Note: the PDK is modified. The flow below ran on IHP SG13G2 with a modified .lib file, in which the cells' delays, pin capacitances and power were randomly rescaled. The results are therefore not those of the original IHP SG13G2. The other PDK files (.lef, .gds, wire RC) are unchanged.

### src/rtl/mac_stream_driver_pkg.sv
// Shared types and widths for the mac_unit stream driver.
package mac_stream_driver_pkg;

  localparam int unsigned OpW  = 2;   // operand width
  localparam int unsigned AccW = 8;   // accumulator width
  localparam int unsigned LenW = 4;   // job length width
  localparam int unsigned EntW = 2 * OpW;

  typedef enum logic [2:0] {
    StIdle  = 3'd0,
    StClear = 3'd1,
    StRun   = 3'd2,
    StDrain = 3'd3,
    StDone  = 3'd4
  } state_e;

endpackage

### src/rtl/mac_operand_fifo.sv
// Synchronous FIFO of {a,b} operand pairs with flush; push+pop allowed when full.
module mac_operand_fifo
  import mac_stream_driver_pkg::*;
#(
  parameter int unsigned Depth = 4
) (
  input  logic            clk,
  input  logic            reset,
  input  logic            flush,
  input  logic            push,
  input  logic [EntW-1:0] wdata,
  input  logic            pop,
  output logic [EntW-1:0] rdata,
  output logic            full,
  output logic            empty
);

  localparam int unsigned AW   = (Depth > 1) ? $clog2(Depth) : 1;
  localparam int unsigned CntW = AW + 1;

  logic [EntW-1:0] mem [Depth];
  logic [AW-1:0]   wptr_q, rptr_q;
  logic [CntW-1:0] count_q;
  logic            wr_en, rd_en;

  assign full  = (count_q == CntW'(Depth));
  assign empty = (count_q == '0);
  // A pop in the same cycle frees the slot, so a write into a full FIFO is fine then.
  assign wr_en = push && (!full || pop);
  assign rd_en = pop && !empty;
  assign rdata = mem[rptr_q];

  // Storage array; no reset needed, occupancy is tracked by the pointers.
  always_ff @(posedge clk) begin
    if (wr_en) mem[wptr_q] <= wdata;
  end

  // Pointer and occupancy bookkeeping.
  always_ff @(posedge clk or negedge reset) begin
    if (!reset) begin
      wptr_q  <= '0;
      rptr_q  <= '0;
      count_q <= '0;
    end else if (flush) begin
      wptr_q  <= '0;
      rptr_q  <= '0;
      count_q <= '0;
    end else begin
      if (wr_en) wptr_q <= wptr_q + AW'(1);
      if (rd_en) rptr_q <= rptr_q + AW'(1);
      case ({wr_en, rd_en})
        2'b10:   count_q <= count_q + CntW'(1);
        2'b01:   count_q <= count_q - CntW'(1);
        default: count_q <= count_q;
      endcase
    end
  end

endmodule

### src/rtl/mac_stream_driver.sv
// Drives a mac_unit from a job request plus a valid/ready operand stream and
// returns the final accumulator value over a valid/ready result handshake.
module mac_stream_driver
  import mac_stream_driver_pkg::*;
#(
  parameter int unsigned FIFO_DEPTH  = 4,
  parameter int unsigned MAC_LATENCY = 1
) (
  input  logic            clk,
  input  logic            reset,
  input  logic            start,
  input  logic [LenW-1:0] len,
  output logic            busy,
  input  logic            in_valid,
  input  logic [OpW-1:0]  in_a,
  input  logic [OpW-1:0]  in_b,
  output logic            in_ready,
  output logic [OpW-1:0]  mac_a,
  output logic [OpW-1:0]  mac_b,
  output logic            mac_enable,
  output logic            mac_clear,
  input  logic [AccW-1:0] mac_out,
  output logic [AccW-1:0] result,
  output logic            result_valid,
  input  logic            result_ready
);

  localparam int unsigned DrainW = $clog2(MAC_LATENCY + 1) + 1;

  state_e            state_q, state_d;
  logic [LenW-1:0]   len_q, len_d;
  logic [LenW-1:0]   accepted_q, accepted_d;
  logic [LenW-1:0]   issued_q, issued_d;
  logic [DrainW-1:0] drain_q, drain_d;
  logic [OpW-1:0]    mac_a_q, mac_a_d, mac_b_q, mac_b_d;
  logic              mac_enable_q, mac_enable_d;
  logic              mac_clear_q, mac_clear_d;
  logic [AccW-1:0]   result_q, result_d;
  logic              result_valid_q, result_valid_d;

  logic              fifo_push, fifo_pop, fifo_flush, fifo_full, fifo_empty;
  logic [EntW-1:0]   fifo_rdata;

  assign in_ready  = ((state_q == StClear) || (state_q == StRun)) && !fifo_full &&
                     (accepted_q < len_q);
  assign fifo_push = in_valid && in_ready;
  assign fifo_pop  = (state_q == StRun) && !fifo_empty && (issued_q < len_q);

  mac_operand_fifo #(
    .Depth (FIFO_DEPTH)
  ) u_fifo (
    .clk   (clk),
    .reset (reset),
    .flush (fifo_flush),
    .push  (fifo_push),
    .wdata ({in_a, in_b}),
    .pop   (fifo_pop),
    .rdata (fifo_rdata),
    .full  (fifo_full),
    .empty (fifo_empty)
  );

  // Next-state, counters and registered mac_unit/result outputs.
  always_comb begin
    state_d        = state_q;
    len_d          = len_q;
    accepted_d     = accepted_q;
    issued_d       = issued_q;
    drain_d        = drain_q;
    mac_a_d        = mac_a_q;
    mac_b_d        = mac_b_q;
    mac_enable_d   = 1'b0;
    mac_clear_d    = 1'b0;
    result_d       = result_q;
    result_valid_d = result_valid_q;
    fifo_flush     = 1'b0;

    if (fifo_push) accepted_d = accepted_q + LenW'(1);

    unique case (state_q)
      StIdle: begin
        if (start) begin
          len_d       = (len == '0) ? LenW'(1) : len;
          accepted_d  = '0;
          issued_d    = '0;
          fifo_flush  = 1'b1;
          mac_clear_d = 1'b1;  // lines up with the single CLEAR cycle
          state_d     = StClear;
        end
      end
      StClear: state_d = StRun;
      StRun: begin
        if (fifo_pop) begin
          mac_a_d      = fifo_rdata[EntW-1:OpW];
          mac_b_d      = fifo_rdata[OpW-1:0];
          mac_enable_d = 1'b1;
          issued_d     = issued_q + LenW'(1);
          if (issued_d == len_q) begin
            drain_d = '0;
            state_d = StDrain;
          end
        end
      end
      StDrain: begin
        // First DRAIN cycle is the final enable cycle; mac_out is valid MAC_LATENCY later.
        if (drain_q == DrainW'(MAC_LATENCY)) begin
          result_d       = mac_out;
          result_valid_d = 1'b1;
          state_d        = StDone;
        end else begin
          drain_d = drain_q + DrainW'(1);
        end
      end
      StDone: begin
        if (result_ready) begin
          result_valid_d = 1'b0;
          state_d        = StIdle;
        end
      end
      default: state_d = StIdle;
    endcase
  end

  // State and output registers; reset aborts any job in flight.
  always_ff @(posedge clk or negedge reset) begin
    if (!reset) begin
      state_q        <= StIdle;
      len_q          <= '0;
      accepted_q     <= '0;
      issued_q       <= '0;
      drain_q        <= '0;
      mac_a_q        <= '0;
      mac_b_q        <= '0;
      mac_enable_q   <= 1'b0;
      mac_clear_q    <= 1'b0;
      result_q       <= '0;
      result_valid_q <= 1'b0;
    end else begin
      state_q        <= state_d;
      len_q          <= len_d;
      accepted_q     <= accepted_d;
      issued_q       <= issued_d;
      drain_q        <= drain_d;
      mac_a_q        <= mac_a_d;
      mac_b_q        <= mac_b_d;
      mac_enable_q   <= mac_enable_d;
      mac_clear_q    <= mac_clear_d;
      result_q       <= result_d;
      result_valid_q <= result_valid_d;
    end
  end

  assign busy         = (state_q != StIdle);
  assign mac_a        = mac_a_q;
  assign mac_b        = mac_b_q;
  assign mac_enable   = mac_enable_q;
  assign mac_clear    = mac_clear_q;
  assign result       = result_q;
  assign result_valid = result_valid_q;

endmodule

### config.mk
export PLATFORM = ihp-sg13g2
export DESIGN_NAME = mac_stream_driver
export DESIGN_NICKNAME = d
export VERILOG_FILES = /design/src/rtl/mac_stream_driver_pkg.sv /design/src/rtl/mac_operand_fifo.sv /design/src/rtl/mac_stream_driver.sv
export SDC_FILE = /design/constraint.sdc
export NUM_CORES = 1
export LEC_CHECK = 0
export BUFFER_PORTS_ARGS = -buffer_cell sg13g2_buf_2
export CAP_MARGIN = 0
export CELL_PAD_IN_SITES_DETAIL_PLACEMENT = 0
export CELL_PAD_IN_SITES_GLOBAL_PLACEMENT = 1
export CORE_MARGIN = 30
export CORE_UTILIZATION = 40
export DETAILED_ROUTE_END_ITERATION = 10
export LIB_FILES = /design/modified/sg13g2_stdcell_typ_1p20V_25C.lib
export PLACE_DENSITY_LB_ADDON = 0.1
export SYNTH_ARGS = -nofsm -noshare
export SYNTH_HDL_FRONTEND = slang
export SYNTH_SLANG_ARGS = --single-unit
export TNS_END_PERCENT = 20
### constraint.sdc
create_clock -name clk -period 2.51 [get_ports clk]
set_input_delay 0.251 -clock clk [delete_from_list [all_inputs] [get_ports clk]]
set_output_delay 0.251 -clock clk [all_outputs]
set_load 0.02 [all_outputs]
### ihp-sg13g2_excerpts/config.mk
# Some lines of ihp-sg13g2/config.mk
# A value set with ?= is a default, which the design's own settings replace.
export DONT_USE_CELLS += \
sg13g2_lgcp_1 \
sg13g2_sighold \
sg13g2_slgcp_1 \
sg13g2_dfrbp_2
export CORE_MARGIN ?= 17.5
export PLACE_DENSITY ?= 0.65
export MIN_ROUTING_LAYER    ?= Metal2
export MAX_ROUTING_LAYER    ?= Metal5
### ihp-sg13g2_excerpts/tech.lef
# Some lines of ihp-sg13g2/lef/sg13g2_tech.lef
LAYER Metal2
  TYPE ROUTING ;
  DIRECTION VERTICAL ;
  PITCH 0.48 ;
  WIDTH 0.20 ;
END Metal2
LAYER Metal3
  TYPE ROUTING ;
  DIRECTION HORIZONTAL ;
  PITCH 0.42 ;
  WIDTH 0.20 ;
END Metal3
LAYER Metal4
  TYPE ROUTING ;
  DIRECTION VERTICAL ;
  PITCH 0.48 ;
  WIDTH 0.20 ;
END Metal4
LAYER Metal5
  TYPE ROUTING ;
  DIRECTION HORIZONTAL ;
  PITCH 0.42 ;
  WIDTH 0.20 ;
END Metal5
# Some lines of ihp-sg13g2/lef/sg13g2_stdcell.lef
SITE CoreSite
  CLASS CORE ;
  SIZE 0.48 BY 3.78 ;
END CoreSite
### ihp-sg13g2_excerpts/setRC.tcl
# Some lines of ihp-sg13g2/setRC.tcl
# Resistance in kohm and capacitance in pF, per um of wire. Final timing uses extracted values instead.
set_layer_rc -layer Metal2 -resistance 2.53519E-03 -capacitance 1.69121E-04
set_layer_rc -layer Metal3 -resistance 1.54329E-03 -capacitance 1.82832E-04
set_layer_rc -layer Metal4 -resistance 6.31424E-04 -capacitance 1.66454E-04
set_layer_rc -layer Metal5 -resistance 6.84051E-04 -capacitance 8.57431E-05
set_wire_rc -signal -resistance 2.07259E-03 -capacitance 1.73072E-04
set_wire_rc -clock -resistance 2.48603E-03 -capacitance 1.44812E-04
### ihp-sg13g2_excerpts/modified/cells.lib
/* modified .lib (not the original values) */
/* An excerpt, not the whole library; the values are the modified ones that the flow read. Cells:
   for some kinds of gate, the type with the most instances after synthesis (run 1). It also covers
   part of the worst setup path after layout (run 1). Some of that path's arcs have their delay
   table, with only the index points near the path's slews and loads. Of an arc's conditions, only
   those that set its delay on the path are kept. Further tables are examples, with their first few
   index points only. Other cells, attributes and tables are omitted. */
/* /design/modified/sg13g2_stdcell_typ_1p20V_25C.lib (modified) */
library (sg13g2_stdcell_typ_1p20V_25C) {
  delay_model : table_lookup;
  capacitive_load_unit (1,pf);
  leakage_power_unit : "1pW";
  time_unit : "1ns";
  voltage_unit : "1V";
  nom_voltage : 1.2;
  power_lut_template (POWER_7x7ds1) {
    variable_1 : input_transition_time;
    variable_2 : total_output_net_capacitance;
  }
  lu_table_template (TIMING_DELAY_7x7ds1) {
    variable_1 : input_net_transition;
    variable_2 : total_output_net_capacitance;
  }
  power_lut_template (passive_POWER_7x1ds1) {
    variable_1 : input_transition_time;
  }
  cell (sg13g2_a21oi_1) {
    area : 9.072;
    cell_leakage_power : 90.4368;
    pin (Y) {
      direction : "output";
      function : "!((A1*A2)+B1)";
    }
    pin (A1) {
      direction : "input";
      capacitance : 0.00358656;
      rise_capacitance : 0.00355324;
      fall_capacitance : 0.00361988;
    }
    pin (A2) {
      direction : "input";
      capacitance : 0.00362889;
      rise_capacitance : 0.00368403;
      fall_capacitance : 0.00357376;
    }
    pin (B1) {
      direction : "input";
      capacitance : 0.00342517;
      rise_capacitance : 0.00350907;
      fall_capacitance : 0.00334127;
    }
  }
  cell (sg13g2_a21oi_2) {
    area : 14.5152;
    pin (Y) {
      direction : "output";
      function : "!((A1*A2)+B1)";
      timing () {
        related_pin : "B1";
        timing_sense : negative_unate;
        timing_type : combinational;
        when : "(A1 * !A2)";
        cell_rise (TIMING_DELAY_7x7ds1) {
          index_1 ("0.0186, 0.0966");
          index_2 ("0.001, 0.0468, 0.078");
          values ( \
            "0.0430131, 0.189602, 0.286473", \
            "0.0706781, 0.227304, 0.324425" \
          );
        }
      }
    }
    pin (A1) {
      direction : "input";
      capacitance : 0.00691752;
      rise_capacitance : 0.00685215;
      fall_capacitance : 0.00698287;
    }
    pin (A2) {
      direction : "input";
      capacitance : 0.00723553;
      rise_capacitance : 0.00734392;
      fall_capacitance : 0.00712715;
    }
    pin (B1) {
      direction : "input";
      capacitance : 0.00671173;
      rise_capacitance : 0.00688016;
      fall_capacitance : 0.00654329;
    }
  }
  cell (sg13g2_and3_1) {
    area : 12.7008;
    cell_leakage_power : 131.996;
    pin (X) {
      direction : "output";
      function : "(A*B*C)";
      timing () {
        related_pin : "A";
        timing_sense : positive_unate;
        timing_type : combinational;
        cell_rise (TIMING_DELAY_7x7ds1) {
          index_1 ("0.0186, 0.0966, 0.174");
          index_2 ("0.001, 0.0234, 0.039");
          values ( \
            "0.0791124, 0.145647, 0.184334", \
            "0.107096, 0.17408, 0.213021", \
            "0.127467, 0.195802, 0.234762" \
          );
        }
      }
    }
    pin (A) {
      direction : "input";
      capacitance : 0.00337251;
      rise_capacitance : 0.00336304;
      fall_capacitance : 0.00338196;
    }
    pin (B) {
      direction : "input";
      capacitance : 0.00334417;
      rise_capacitance : 0.00340018;
      fall_capacitance : 0.00328815;
    }
    pin (C) {
      direction : "input";
      capacitance : 0.0033549;
      rise_capacitance : 0.00342689;
      fall_capacitance : 0.00328291;
    }
  }
  cell (sg13g2_buf_1) {
    area : 7.2576;
    cell_leakage_power : 110.317;
    pin (X) {
      direction : "output";
      function : "A";
      timing () {
        related_pin : "A";
        timing_sense : positive_unate;
        timing_type : combinational;
        cell_rise (TIMING_DELAY_7x7ds1) {
          index_1 ("0.0186, 0.0966");
          index_2 ("0.001, 0.0234");
          values ( \
            "0.0342936, 0.0795673", \
            "0.0572523, 0.102967" \
          );
        }
      }
    }
    pin (A) {
      direction : "input";
      capacitance : 0.00303294;
      rise_capacitance : 0.00307226;
      fall_capacitance : 0.00299363;
    }
  }
  cell (sg13g2_dfrbpq_1) {
    area : 48.9888;
    cell_leakage_power : 699.407;
    pin (Q) {
      direction : "output";
      function : "IQ";
      timing () {
        related_pin : "CLK";
        timing_sense : non_unate;
        timing_type : rising_edge;
        cell_rise (TIMING_DELAY_7x7ds1) {
          index_1 ("0.0186, 0.0966");
          index_2 ("0.0234, 0.039, 0.0648");
          values ( \
            "0.214909, 0.256926, 0.32664", \
            "0.251911, 0.29404, 0.363407" \
          );
        }
      }
    }
    pin (CLK) {
      direction : "input";
      capacitance : 0.00326822;
      rise_capacitance : 0.00350383;
      fall_capacitance : 0.00299334;
      internal_power () {
        rise_power (passive_POWER_7x1ds1) {
          index_1 ("0.0186, 0.0966, 0.174");
          values ( \
            "0.0175644, 0.0169502, 0.0169922" \
          );
        }
      }
    }
    pin (D) {
      direction : "input";
      capacitance : 0.00167515;
      rise_capacitance : 0.00166325;
      fall_capacitance : 0.00168707;
    }
    pin (RESET_B) {
      direction : "input";
      capacitance : 0.00600226;
      rise_capacitance : 0.00601398;
      fall_capacitance : 0.00599249;
    }
    ff (IQ,IQN) {
      clear : "RESET_B'";
      clocked_on : "CLK";
      next_state : "D";
    }
  }
  cell (sg13g2_inv_1) {
    area : 5.4432;
    cell_leakage_power : 61.7431;
    pin (Y) {
      direction : "output";
      function : "!(A)";
      timing () {
        related_pin : "A";
        timing_sense : negative_unate;
        timing_type : combinational;
        cell_rise (TIMING_DELAY_7x7ds1) {
          index_1 ("0.0186, 0.0966, 0.174");
          index_2 ("0.001, 0.0234, 0.039");
          values ( \
            "0.0135727, 0.056032, 0.0845704", \
            "0.02629, 0.0840701, 0.113746", \
            "0.0326431, 0.10628, 0.139416" \
          );
        }
      }
    }
    pin (A) {
      direction : "input";
      capacitance : 0.00295347;
      rise_capacitance : 0.00300678;
      fall_capacitance : 0.00290018;
    }
  }
  cell (sg13g2_mux2_1) {
    area : 18.144;
    cell_leakage_power : 182.291;
    pin (X) {
      direction : "output";
      function : "(!S*A0)+(S*A1)";
      timing () {
        related_pin : "S";
        timing_sense : negative_unate;
        timing_type : combinational;
        when : "(A0 * !A1)";
        cell_rise (TIMING_DELAY_7x7ds1) {
          index_1 ("0.0966, 0.174, 0.3294");
          index_2 ("0.001, 0.0234");
          values ( \
            "0.168215, 0.246576", \
            "0.191617, 0.269949", \
            "0.224834, 0.303238" \
          );
        }
      }
      internal_power () {
        related_pin : "S";
        rise_power (POWER_7x7ds1) {
          index_1 ("0.0186, 0.0966");
          index_2 ("0.001, 0.0234");
          values ( \
            "0.0125259, 0.0130512", \
            "0.0123999, 0.0128985" \
          );
        }
      }
    }
    pin (A0) {
      direction : "input";
      capacitance : 0.00275274;
      rise_capacitance : 0.00279478;
      fall_capacitance : 0.0027107;
    }
    pin (A1) {
      direction : "input";
      capacitance : 0.00285576;
      rise_capacitance : 0.00289763;
      fall_capacitance : 0.0028139;
    }
    pin (S) {
      direction : "input";
      capacitance : 0.00499981;
      rise_capacitance : 0.00504562;
      fall_capacitance : 0.00495399;
    }
  }
  cell (sg13g2_nand2_1) {
    area : 7.2576;
    cell_leakage_power : 69.8712;
    pin (Y) {
      direction : "output";
      function : "!(A*B)";
    }
    pin (A) {
      direction : "input";
      capacitance : 0.00328996;
      rise_capacitance : 0.00333751;
      fall_capacitance : 0.00324241;
    }
    pin (B) {
      direction : "input";
      capacitance : 0.00339506;
      rise_capacitance : 0.00352947;
      fall_capacitance : 0.00326063;
    }
  }
  cell (sg13g2_nand3_1) {
    area : 9.072;
    pin (Y) {
      direction : "output";
      function : "!(A*B*C)";
      timing () {
        related_pin : "C";
        timing_sense : negative_unate;
        timing_type : combinational;
        cell_fall (TIMING_DELAY_7x7ds1) {
          index_1 ("0.0966, 0.174, 0.3294");
          index_2 ("0.0234, 0.039");
          values ( \
            "0.161109, 0.228378", \
            "0.180132, 0.248286", \
            "0.212709, 0.28479" \
          );
        }
      }
    }
    pin (A) {
      direction : "input";
      capacitance : 0.00328294;
      rise_capacitance : 0.00332394;
      fall_capacitance : 0.00324193;
    }
    pin (B) {
      direction : "input";
      capacitance : 0.00343082;
      rise_capacitance : 0.003551;
      fall_capacitance : 0.00331064;
    }
    pin (C) {
      direction : "input";
      capacitance : 0.00339625;
      rise_capacitance : 0.00353428;
      fall_capacitance : 0.00325822;
    }
  }
  cell (sg13g2_nor2_1) {
    area : 7.2576;
    cell_leakage_power : 74.6312;
    pin (Y) {
      direction : "output";
      function : "!(A+B)";
    }
    pin (A) {
      direction : "input";
      capacitance : 0.00410492;
      rise_capacitance : 0.00406644;
      fall_capacitance : 0.00414339;
    }
    pin (B) {
      direction : "input";
      capacitance : 0.00394073;
      rise_capacitance : 0.00404024;
      fall_capacitance : 0.00384121;
    }
  }
  cell (sg13g2_nor2_2) {
    area : 10.8864;
    pin (Y) {
      direction : "output";
      function : "!(A+B)";
      timing () {
        related_pin : "B";
        timing_sense : negative_unate;
        timing_type : combinational;
        cell_rise (TIMING_DELAY_7x7ds1) {
          index_1 ("0.174, 0.3294, 0.6408");
          index_2 ("0.0234, 0.039, 0.0648");
          values ( \
            "0.116361, 0.152946, 0.208662", \
            "0.147598, 0.192015, 0.255075", \
            "0.191894, 0.249785, 0.328937" \
          );
        }
      }
    }
    pin (A) {
      direction : "input";
      capacitance : 0.00783448;
      rise_capacitance : 0.00777276;
      fall_capacitance : 0.0078962;
    }
    pin (B) {
      direction : "input";
      capacitance : 0.00756583;
      rise_capacitance : 0.00776401;
      fall_capacitance : 0.00736764;
    }
  }
  cell (sg13g2_o21ai_1) {
    area : 9.072;
    cell_leakage_power : 101.312;
    pin (Y) {
      direction : "output";
      function : "!((A1+A2)*B1)";
      timing () {
        related_pin : "A1";
        timing_sense : negative_unate;
        timing_type : combinational;
        cell_rise (TIMING_DELAY_7x7ds1) {
          index_1 ("0.0186, 0.0966");
          index_2 ("0.001, 0.0234, 0.039");
          values ( \
            "0.0494627, 0.165484, 0.244928", \
            "0.0705577, 0.189464, 0.269117" \
          );
        }
      }
      internal_power () {
        related_pin : "B1";
        rise_power (POWER_7x7ds1) {
          index_1 ("0.0186, 0.0966");
          index_2 ("0.001, 0.0234");
          values ( \
            "0.00234755, 0.00305944", \
            "0.00213496, 0.00273227" \
          );
        }
      }
    }
    pin (A1) {
      direction : "input";
      capacitance : 0.00468645;
      rise_capacitance : 0.00481521;
      fall_capacitance : 0.0045577;
    }
    pin (A2) {
      direction : "input";
      capacitance : 0.00464343;
      rise_capacitance : 0.00490328;
      fall_capacitance : 0.00438359;
    }
    pin (B1) {
      direction : "input";
      capacitance : 0.00446139;
      rise_capacitance : 0.00458647;
      fall_capacitance : 0.0043363;
    }
  }
  cell (sg13g2_or3_1) {
    area : 12.7008;
    cell_leakage_power : 193.858;
    pin (X) {
      direction : "output";
      function : "(A+B+C)";
      timing () {
        related_pin : "A";
        timing_sense : positive_unate;
        timing_type : combinational;
        cell_rise (TIMING_DELAY_7x7ds1) {
          index_1 ("0.0186, 0.0966, 0.174");
          index_2 ("0.001, 0.0234, 0.039");
          values ( \
            "0.0684298, 0.140129, 0.186461", \
            "0.111769, 0.183886, 0.230176", \
            "0.141233, 0.214508, 0.260758" \
          );
        }
      }
    }
    pin (A) {
      direction : "input";
      capacitance : 0.00376163;
      rise_capacitance : 0.00377697;
      fall_capacitance : 0.00374631;
    }
    pin (B) {
      direction : "input";
      capacitance : 0.00366506;
      rise_capacitance : 0.00371835;
      fall_capacitance : 0.00361178;
    }
    pin (C) {
      direction : "input";
      capacitance : 0.00348447;
      rise_capacitance : 0.00362412;
      fall_capacitance : 0.00334483;
    }
  }
  cell (sg13g2_tiehi) {
    area : 7.2576;
    cell_leakage_power : 62.7114;
    pin (L_HI) {
      direction : "output";
      function : "1";
    }
  }
  cell (sg13g2_xnor2_1) {
    area : 14.5152;
    cell_leakage_power : 161.657;
    pin (Y) {
      direction : "output";
      function : "!(A^B)";
      timing () {
        related_pin : "A";
        timing_sense : non_unate;
        timing_type : combinational;
        cell_fall (TIMING_DELAY_7x7ds1) {
          index_1 ("0.0966, 0.174, 0.3294");
          index_2 ("0.001, 0.0234");
          values ( \
            "0.0563242, 0.131789", \
            "0.0700375, 0.155057", \
            "0.0889746, 0.193576" \
          );
        }
      }
    }
    pin (A) {
      direction : "input";
      capacitance : 0.00612775;
      rise_capacitance : 0.00616393;
      fall_capacitance : 0.00609157;
    }
    pin (B) {
      direction : "input";
      capacitance : 0.00554626;
      rise_capacitance : 0.00556947;
      fall_capacitance : 0.00552304;
    }
  }
}
Results with the modified .lib:
* Use of the excerpt's cells after synthesis (run 1) *
instances and area
  cell type         number  area of all instances (um^2)
  dfrbpq_1          55      2,694.4
  mux2_1            31      562.5
  o21ai_1           19      172.4
  nor2_1            15      108.9
  inv_1             12      65.3
  xnor2_1           11      159.7
  nand2_1           11      79.8
  a21oi_1           10      90.7
  buf_1             6       43.5
  and3_1            4       50.8
  a21oi_2           2       29.0
  or3_1             2       25.4
  nand3_1           2       18.1
  nor2_2            1       10.9
  tiehi             1       7.3
  other types (18)  56      701.9
  total             238     4,820.6

* Slew, load and delay along the final worst setup path (run 1) *
Extracted parasitics: loads include the wires, and delays are computed at the effective capacitance, not at the whole load.

launch
  path kind = register to register
  clock arrival at the launching flip-flop = 0.1652 ns

arc by arc
  cell type  timing arc  edge in and out  wire delay to the input (ns)  slew at the input (ns)  fanout  load (pF)  cell delay (ns)
  dfrbpq_1   CLK->Q      rise->rise       0.0000                        0.0377                  8       0.0408     0.2706
  xnor2_1    A->Y        rise->fall       0.0007                        0.1654                  1       0.0074     0.0925
  a21oi_2    B1->Y       fall->rise       0.0001                        0.0539                  3       0.0170     0.1080
  nand4_1    B->Y        rise->fall       0.0003                        0.1028                  6       0.0426     0.3128
  nor2_2     B->Y        fall->rise       0.0008                        0.3465                  5       0.0299     0.1686
  nand3_1    C->Y        rise->fall       0.0006                        0.1394                  4       0.0336     0.2154
  mux2_1     S->X        fall->rise       0.0004                        0.2103                  1       0.0031     0.2068

end of the path
  arrival = 1.5427 ns
  required time = 2.5589 ns
  path slack = 1.0162 ns

Results with the modified .lib:
==> impl_metrics.env, run 1 <==
export IMPL_ioPinCount=38
export IMPL_std_cell_rows=28
export IMPL_post_drt_wl_per_cell_um=27.9
export IMPL_slew_headroom=0.859
export IMPL_cp_required_ns=2.56
export IMPL_n_antenna_cell=0
export IMPL_cts_hold_buf=0
export IMPL_leakagePower_nw=438
export IMPL_synth_area_mm2=0.00482
export IMPL_vias=1864
export IMPL_fin_tns_setup_ns=0
export IMPL_antenna_found_initial=0
export IMPL_vdd_drop_max_mv=8.31
export IMPL_cts_sinks=55
export IMPL_ys_seq_elements=55
export IMPL_gp_congestion=0.493
export IMPL_initial_core_util=0.416
export IMPL_area_growth_pct=13.3
export IMPL_slew_violations=0
export IMPL_place_area_mm2=0.00532
export IMPL_rsz0062_at_grt="false"
export IMPL_io_buffer_count=37
export IMPL_cts_clk_slew_worst_paths_ns=0.04
export IMPL_min_period_ns=1.49
export IMPL_r2r_slack_ns=1.02
export IMPL_post_drt_via_cell_ratio=6.05
export IMPL_cts_buffers=9
export IMPL_n_tap_cell=0
export IMPL_drv_fanout=0
export IMPL_synth_seq_area_share=0.559
export IMPL_postCtsSetupBuffers=0
export IMPL_cts_max_path_buffers=2
export IMPL_max_cap_violations=0
export IMPL_metal2_usage=0.0966
export IMPL_synth_main_ff_cell="dfrbpq_1"
export IMPL_grt_max_degree=9
export IMPL_grt_overflow_total=0
export IMPL_yosysUniqueCellTypes=33
export IMPL_grtUsagemetal3=0.0736
export IMPL_critPathLaunchType="flip-flop"
export IMPL_synth_warnings=1
export IMPL_drc_errors=0
export IMPL_grtUsagemetal4=0
export IMPL_fin_skew_ns=0.00560
export IMPL_outcome="complete, no violations"
export IMPL_min_period_over_period=0.595
export IMPL_die_w_um=170
export IMPL_min_path_type="input pin to flip-flop"
export IMPL_fin_area_mm2=0.00546
export IMPL_netlist_instances=238
export IMPL_crit_type="flip-flop to flip-flop"
export IMPL_avgSynthCellArea_um2=20.3
export IMPL_clock_fmax_mhz=669
export IMPL_final_antenna_net_count=0
export IMPL_core_mm2=0.0116
export IMPL_grt_pass1_vias=2032
export IMPL_worstSkewPairLatency_ns=0.17
export IMPL_detail_route_first_pass_iterations=4
export IMPL_nets=330
export IMPL_htree_levels=3
export IMPL_cts_tree="built"
export IMPL_clockRootBuffer="buf_4"
export IMPL_setup_viol=0
export IMPL_grt_pass1_wl_um=13300
export IMPL_endpoint_kind="flip-flop"
export IMPL_hold_viol=0
export IMPL_grt_busiest_layer="Metal2"
export IMPL_grt_use_total=0.0420
export IMPL_die_area_mm2=0.0288
export IMPL_drive_gt1_frac=0.172
export IMPL_worstMarginPinSlew_ns=0.354
export IMPL_cp_max_fo=8
export IMPL_arrival_ns=1.54
export IMPL_yosysTopAreaCellShare=0.559
export IMPL_synth_area_top_cells="dfrbpq_1, mux2_1, o21ai_1"
export IMPL_drtIter0Drc=50
export IMPL_totalWireLength_um=8600
export IMPL_fp_dieH_um=170
export IMPL_hpwl_um=6690
export IMPL_cts_resized=0
export IMPL_synth_area_leader_cell="dfrbpq_1"
export IMPL_p_per_area_mw_per_mm2=871
## sequential cells by signal, summed over array words and instances (netlist names)
name,count
drain_q,2
mac_enable,1
u_fifo.rptr_q,2
mac_a,2
result,8
mac_b,2
issued_q,4
mac_clear,1
u_fifo.wptr_q,2
state_q,3
result_valid,1
len_q,4
u_fifo.count_q,3
u_fifo.mem,16
accepted_q,4
## cell families (layout without fill, tap and decap cells)
kind of cell	after synthesis	in the layout	share of synthesized area
compound gates	41	41	0.0858
xor+xnor	11	11	0.0331
other cells	1	16	0.00151
flops	55	55	0.559
simple gates	75	75	0.146
buf+inv	20	75	0.0260
mux	35	35	0.148
## cells in the mapped netlist (3+ instances only)
cell type   n
a21oi_1    10
a221oi_1    3
a22oi_1     6
and3_1      4
and4_1      3
buf_1       6
dfrbpq_1   55
inv_1      12
mux2_1     31
mux4_1      4
nand2_1    11
nand2b_1    9
nand3b_1    3
nor2_1     15
nor2b_1     4
nor3_1     10
nor4_1      3
o21ai_1    19
xnor2_1    11
## critical path: stages, from the launching register on
cell	delay (ns)
dfrbpq_1	0.27
xnor2_1	0.09
a21oi_2	0.11
nand4_1	0.31
nor2_2	0.17
nand3_1	0.22
mux2_1	0.21
## metrics by stage
step	utilization	std cells	hold WS [ns]	power [mW]	setup WS, ns
6_report	0.471	308	0.209	4.76	1.02
2_1_floorplan	-	253	0.265	4.00	1.28
4_1_cts	0.471	308	0.202	4.80	1.00
3_3_place_gp	0.459	298	0.283	4.38	1.02
3_5_place_dp	0.459	298	0.285	4.39	1.02
5_1_grt	0.471	308	0.194	4.97	0.881
## worst paths after layout
check / startpoint / endpoint / cells past startpoint
worst min-delay path: len[2] / len_q[2] / 3
worst max register to register: state_q[1] / u_fifo.mem[3][0] / 6
worst max-delay path: state_q[1] / u_fifo.mem[3][0] / 6
worst min register to register: result_valid / result_valid / 2
min in group asynchronous: reset / mac_clear / 1
max in group asynchronous: reset / result[3] / 4
## cell type report
type	instances	area, um^2
clock buffers	10	140
fillers	693	6120
inverters	13	72.6
multi-input cells	162	1990
flip-flops and latches	55	2690
tie cells	16	116
repair buffers	52	445
## layer usage
layer | vias up | part of all wire | routed length (um)
Metal5 | - | 0 | 0
Metal4 | 0 | 0.0027 | 23
Metal3 | 6 | 0.49 | 4230
Metal2 | 834 | 0.51 | 4340
Metal1 | 1024 | - | -
## layout by cell type, fill, tap and decap left out, types with 4 or more instances in the layout
master	instances
dfrbpq_1	55
buf_2	38
mux2_1	31
o21ai_1	19
tiehi	16
nor2_1	15
buf_1	15
inv_1	12
xnor2_1	11
nand2_1	11
nor3_1	10
a21oi_1	10
nand2b_1	9
buf_4	9
a22oi_1	6
nor2b_1	4
and3_1	4
mux4_1	4
## power breakdown
| group | switching, mW | internal [mW] | total [mW] |
|---|---|---|---|
| combinational | 0.639 | 0.778 | 1.42 |
| sequential | 0.207 | 2.73 | 2.93 |
| clock | 0.208 | 0.198 | 0.406 |
| total | 1.05 | 3.70 | 4.76 |
Note: power is estimated with default switching activity, not from simulation.
==> inputs of run 2 (changes only) <==
Settings changed: ABC_AREA set to 1.
Clock period 2.51 ns to 1.35 ns, I/O delays scaled along.
Results with the modified .lib:
==> run 2 against run 1 <==
Clock skew decreased by 0.00088 ns. Cell count increased by 22%. Synthesized area grew 0.64%. Total power increased by 80%. Sequential power increased by 84%. Synthesized cell count is 28% higher. Clock-buffer cell count stayed put. Final area increased by 0.86%. Fmax up 31%. Combinational power is 71% higher. Largest power group unchanged.
==> impl_metrics.env, run 2 <==
export IMPL_grt_pass1_vias=2150
export IMPL_fp_dieH_um=170
export IMPL_synth_area_leader_cell="dfrbpq_1"
export IMPL_sw_frac_of_total=0.235
export IMPL_grt_pass1_wl_um=13200
export IMPL_detail_route_first_pass_iterations=4
export IMPL_fin_tns_setup_ns=0
export IMPL_max_cap_violations=0
export IMPL_clockRootBuffer="buf_4"
export IMPL_slew_violations=0
export IMPL_pre_cts_ws_ns=0.198
export IMPL_hold_path_startpoint="len[3]"
export IMPL_min_to="len_q[3]"
export IMPL_largest_reg_flops=16
export IMPL_grt_max_degree=9
export IMPL_r2r_end="u_fifo.mem[2][2]"
export IMPL_nFillCells=742
export IMPL_drc_errors=0
export IMPL_avgSynthCellArea_um2=16.0
export IMPL_post_drt_via_cell_ratio=5.50
export IMPL_drtIter0Drc=85
export IMPL_synth_most_common_cell="nand2_1"
export IMPL_worstMarginPinSlew_ns=0.299
export IMPL_antenna_found_initial=0
export IMPL_synth_seq_area_share=0.555
export IMPL_hold_viol=0
export IMPL_min_path_type="input pin to flip-flop"
export IMPL_endpoint_kind="flip-flop"
export IMPL_cts_buffers=9
export IMPL_fin_skew_ns=0.00472
export IMPL_setup_viol=0
export IMPL_seq_area_mm2=0.00269
export IMPL_r2r_cells=9
export IMPL_arrival_ns=1.17
export IMPL_synth_common_cells="nand2_1, dfrbpq_1, o21ai_1"
export IMPL_hold_depth=3
export IMPL_final_setup_worst_slack_ns=0.212
export IMPL_clock_fmax_mhz=879
export IMPL_synth_area_top_cells="dfrbpq_1, nand2_1, o21ai_1"
export IMPL_grt_overflow_total=0
export IMPL_cts_sinks=55
export IMPL_htree_levels=3
export IMPL_yosysUniqueCellTypes=22
export IMPL_leakagePower_nw=460
export IMPL_cp_max_fo=8
export IMPL_fin_cells=376
export IMPL_slew_headroom=0.881
export IMPL_multi_input_area_mm2=0.00189
export IMPL_critPathLaunchType="flip-flop"
export IMPL_min_period_ns=1.14
export IMPL_n_antenna_cell=0
export IMPL_cts_resized=0
export IMPL_ys_seq_elements=55
export IMPL_die_w_um=170
export IMPL_vdd_drop_max_mv=9.04
export IMPL_synth_warnings=1
export IMPL_final_antenna_net_count=0
export IMPL_final_cell_mix="nand2_1, dfrbpq_1, o21ai_1"
export IMPL_synth_area_mm2=0.00485
export IMPL_cts_tree="built"
export IMPL_fin_area_mm2=0.00551
export IMPL_netlist_instances=304
export IMPL_p_sw_mw=2.02
export IMPL_cts_hold_buf=0
export IMPL_regMostFlops="u_fifo.mem"
export IMPL_initial_core_util=0.404
export IMPL_yosysTopAreaCellShare=0.555
export IMPL_die_area_mm2=0.0289
export IMPL_rsz0062_at_grt="false"
export IMPL_cts_max_path_buffers=2
export IMPL_p_per_area_mw_per_mm2=1560
export IMPL_ioPinCount=38
export IMPL_nets=398
export IMPL_n_tap_cell=0
export IMPL_r2r_slack_ns=0.21
export IMPL_crit_type="flip-flop to flip-flop"
export IMPL_std_cell_rows=29
export IMPL_vias=2068
export IMPL_cp_required_ns=1.39
export IMPL_outcome="complete, no violations"
export IMPL_place_detailed_instances=366
export IMPL_io_buffer_count=37
export IMPL_grt_use_total=0.0411
export IMPL_core_mm2=0.0120
export IMPL_clockPowerShare=0.087
export IMPL_worstSkewPairLatency_ns=0.17
export IMPL_cts_clk_slew_worst_paths_ns=0.04
export IMPL_drv_fanout=0
export IMPL_postCtsSetupBuffers=0
export IMPL_post_drt_wl_per_cell_um=22.8
export IMPL_rr_startpoint="state_q[1]"
export IMPL_gp_congestion=0.468
export IMPL_totalWireLength_um=8590
export IMPL_combPwrFrac=0.284
export IMPL_seqPwrFrac=0.629
export IMPL_layout_commonest_cell="nand2_1"
export IMPL_p_int_mw=6.56
export IMPL_hpwl_um=6790
export IMPL_min_period_over_period=0.843
export IMPL_place_area_mm2=0.00537
export IMPL_drive_gt1_frac=0.178
export IMPL_area_growth_pct=13.5
export IMPL_synth_main_ff_cell="dfrbpq_1"
[run 2: cell types whose count changed in the layout (fill, tap and decap cells not counted), sizes merged, moves of 4 or more]
cell / previous run / this run
xnor2: 11 / 6
a21oi: 12 / 2
o21ai: 19 / 40
a22oi: 6 / 1
nand2: 11 / 69
and3: 5 / 0
inv: 13 / 38
nand3: 2 / 15
nor2: 16 / 29
mux4: 4 / 0
mux2: 31 / 12
[run 2: critical path, stage by stage, from the launching register on]
cell and delay [ns]:
dfrbpq_1 0.22, inv_4 0.03, nand2_2 0.03, nor2b_2 0.08, nand3_1 0.07, nor2_2 0.07, nand2_2 0.08, inv_1 0.06
nand3_1 0.25, o21ai_1 0.11
[run 2: how the worst max path moves through the flow]
stage,start,to,slack [ns],cells after the start
floorplan,state_q[1],u_fifo.count_q[2],0.38,11
global placement,state_q[0],u_fifo.mem[2][2],0.22,9
detailed placement,state_q[1],u_fifo.mem[2][0],0.20,9
CTS,state_q[1],u_fifo.mem[2][0],0.17,9
global route,state_q[1],u_fifo.mem[2][2],0.10,9
finish,state_q[1],u_fifo.mem[2][2],0.21,9
[run 2: final cells by class]
cell class,count,share of cell area
sequential,55,0.489
timing repair buffer,52,0.0807
clock buffer,10,0.0254
multi-input combinational,205,0.343
inverter,38,0.0405
tie,16,0.0211
[run 2: cells by family after synthesis]
kind of cell / Yosys count / share of synthesized area
other cells: 1 / 0.00150
mux: 12 / 0.0449
simple gates: 141 / 0.237
flops: 55 / 0.555
xor+xnor: 9 / 0.0269
compound gates: 43 / 0.0808
buf+inv: 43 / 0.0535
[run 2: through the flow]
step	hold WS (ns)	power, mW	util
finish	0.0994	8.58	0.459
global route	0.0789	8.99	0.459
CTS	0.0900	8.67	0.459
detailed placement	0.254	7.91	0.448
global placement	0.254	7.91	0.448
floorplan	0.217	7.20	-
[run 2: power groups by stage]
stage | Sequential (mW) | Combinational, mW | Clock (mW)
floorplan | 5.47 | 1.73 | 0
global placement | 5.43 | 2.48 | 0
detailed placement | 5.44 | 2.47 | 0
CTS | 5.40 | 2.48 | 0.783
global route | 5.45 | 2.71 | 0.833
finish | 5.40 | 2.43 | 0.749
[run 2: metal layers]
layer / GRT usage / vias up / wire length [um]
Metal1: - / 1144 / -
Metal2: 0.104 / 904 / 4860
Metal3: 0.0644 / 20 / 3600
Metal4: 0 / 0 / 123
Metal5: 0 / - / 0
==> inputs of run 3 (changes only) <==
Clock period 1.35 ns to 1 ns, I/O delays scaled along.
Results with the modified .lib:
==> run 3 against run 2 <==
Via count grew 3.5%. Global-route usage increased by 0.21 points. Critical endpoint is now u_fifo.mem[3][1]. Non-clock buffer count grew 26. Clock-buffer cell count did not move. Highest routed layer unchanged. Worst setup slack got worse by 0.19 ns. Critical path type unchanged.
==> impl_metrics.env, run 3 (same netlist as run 2, synthesis figures left out) <==
export IMPL_layout_commonest_cell="nand2_1"
export IMPL_n_antenna_cell=0
export IMPL_die_area_mm2=0.0289
export IMPL_cts_max_path_buffers=2
export IMPL_io_buffer_count=37
export IMPL_slew_headroom=0.927
export IMPL_die_w_um=170
export IMPL_combPwrFrac=0.316
export IMPL_post_drt_wl_per_cell_um=22.2
export IMPL_drv_fanout=0
export IMPL_worst_path_max_delay_cell="dfrbpq_2"
export IMPL_fp_dieH_um=170
export IMPL_initial_core_util=0.404
export IMPL_cts_clk_slew_worst_paths_ns=0.04
export IMPL_fin_tns_setup_ns=0
export IMPL_hpwl_um=6840
export IMPL_largest_reg_flops=16
export IMPL_max_cap_violations=0
export IMPL_p_sw_mw=2.88
export IMPL_detail_route_first_pass_iterations=4
export IMPL_n_tap_cell=0
export IMPL_fin_area_mm2=0.00583
export IMPL_leakagePower_nw=439
export IMPL_cts_tree="built"
export IMPL_final_antenna_net_count=0
export IMPL_critPathLaunchType="flip-flop"
export IMPL_slowest_delay_ns=0.21
export IMPL_rsz0062_at_grt="true"
export IMPL_cp_common_cell="nor2_2"
export IMPL_cts_sinks=55
export IMPL_final_cell_mix="nand2_1, dfrbpq_1, buf_2"
export IMPL_place_area_mm2=0.00553
export IMPL_seqPwrFrac=0.600
export IMPL_drc_errors=0
export IMPL_outcome="complete, no violations"
export IMPL_worstSkewPairLatency_ns=0.17
export IMPL_path_cells="inv_4, nand2_2, nor2b_2, nand3_1, nor2_2, nand2_2, nor2_2, inv_2, nor2_2, inv_2, buf_8, o21ai_1"
export IMPL_totalWireLength_um=8930
export IMPL_gp_congestion=0.479
export IMPL_endpoint_kind="flip-flop"
export IMPL_min_path_type="input pin to flip-flop"
export IMPL_area_growth_pct=20.2
export IMPL_path_delay_family="simple AND/OR/NAND/NOR gates"
export IMPL_cp_required_ns=1.05
export IMPL_cts_buffers=9
export IMPL_clockRootBuffer="buf_4"
export IMPL_vdd_drop_max_mv=12.2
export IMPL_min_period_over_period=0.978
export IMPL_hold_viol=0
export IMPL_slew_violations=0
export IMPL_arrival_ns=1.03
export IMPL_path_buf_inv=4
export IMPL_vias=2141
export IMPL_fin_skew_ns=0.00456
export IMPL_core_mm2=0.0120
export IMPL_regMostFlops="u_fifo.mem"
export IMPL_drive_gt1_frac=0.251
export IMPL_grt_pass1_vias=2197
export IMPL_std_cell_rows=29
export IMPL_min_period_ns=0.978
export IMPL_drtIter0Drc=67
export IMPL_p_int_mw=9.28
export IMPL_clockPowerShare=0.083
export IMPL_grt_use_total=0.0432
export IMPL_post_drt_via_cell_ratio=5.33
export IMPL_setup_viol=0
export IMPL_p_per_area_mw_per_mm2=2090
export IMPL_cp_max_fo=8
export IMPL_grt_max_degree=9
export IMPL_grt_pass1_wl_um=13700
export IMPL_htree_levels=3
export IMPL_grt_overflow_total=0
export IMPL_crit_type="flip-flop to flip-flop"
export IMPL_ioPinCount=38
export IMPL_antenna_found_initial=0
export IMPL_nets=424
export IMPL_worstMarginPinSlew_ns=0.184
export IMPL_clock_fmax_mhz=1020
export IMPL_sw_frac_of_total=0.237
-- run 3: changes by cell type in the layout (fill, tap and decap cells not counted) --
| cell | previous run | this run |
|---|---|---|
| inv_1 | 31 | 27 |
| nand2_1 | 62 | 55 |
| buf_4 | 9 | 13 |
| buf_2 | 38 | 45 |
| nor2_2 | 5 | 7 |
| buf_1 | 15 | 28 |
| inv_2 | 6 | 9 |
| nand2_2 | 7 | 14 |
| dfrbpq_1 | 55 | 47 |
| dfrbpq_2 | 0 | 8 |
| inv_4 | 1 | 2 |
| nor2_1 | 24 | 22 |
| buf_8 | 0 | 2 |
-- run 3: power by group through the flow --
stage          Combinational (mW)  Clock (mW)  Sequential, mW
2_1_floorplan                2.33           0            7.38
3_5_place_dp                 3.62           0            7.32
3_3_place_gp                 3.62           0            7.30
5_1_grt                      4.25        1.14            7.38
4_1_cts                      3.70        1.05            7.28
6_report                     3.85        1.02            7.30
-- run 3: worst min-delay path, cell delays in order --
cell,delay [ns]
buf_2,0.04
nand2_1,0.03
o21ai_1,0.03
-- run 3: final timing paths --
kind	startpoint	end	slack, ns	depth (start not counted)
max in group asynchronous	reset	result_valid	0.57	3
min in group asynchronous	reset	mac_a[1]	0.14	1
hold / removal	len[2]	len_q[2]	0.06	3
setup / recovery	state_q[1]	u_fifo.mem[3][1]	0.02	12
setup reg to reg	state_q[1]	u_fifo.mem[3][1]	0.02	12
hold reg to reg	drain_q[1]	drain_q[1]	0.26	2
-- run 3: routing by layer --
metal | wire length [um] | up-vias | global-route usage
Metal4 | 44 | 0 | 0
Metal1 | - | 1196 | -
Metal5 | 0 | - | 0
Metal2 | 5230 | 927 | 0.114
Metal3 | 3650 | 18 | 0.0642
-- run 3: what timing repair did --
action	in CTS	in global routing
setup buffers	1	6
endpoints found under the setup margin	5	28
gates resized for setup	2	27
hold buffers	0	0
pin swaps	0	12
-- run 3: area by class of cell --
type	count	area (um^2)
Fill cell	750	6170
Sequential cell	55	2710
Multi-Input combinational cell	205	1920
Timing Repair Buffer	78	708
Inverter	38	234
Clock buffer	10	140
Tie cell	16	116
-- run 3: through the flow --
stage               instances  hold slack [ns]  setup slack, ns  power, mW   util
floorplan                 319            0.182           0.0265       9.72      -
CTS                       396           0.0497          0.00495       12.0  0.474
global placement          385            0.239           0.0101       10.9  0.461
finish                    402           0.0590           0.0223       12.2  0.486
detailed placement        385            0.237          0.00139       10.9  0.461
global route              402           0.0409          -0.0533       12.8  0.486
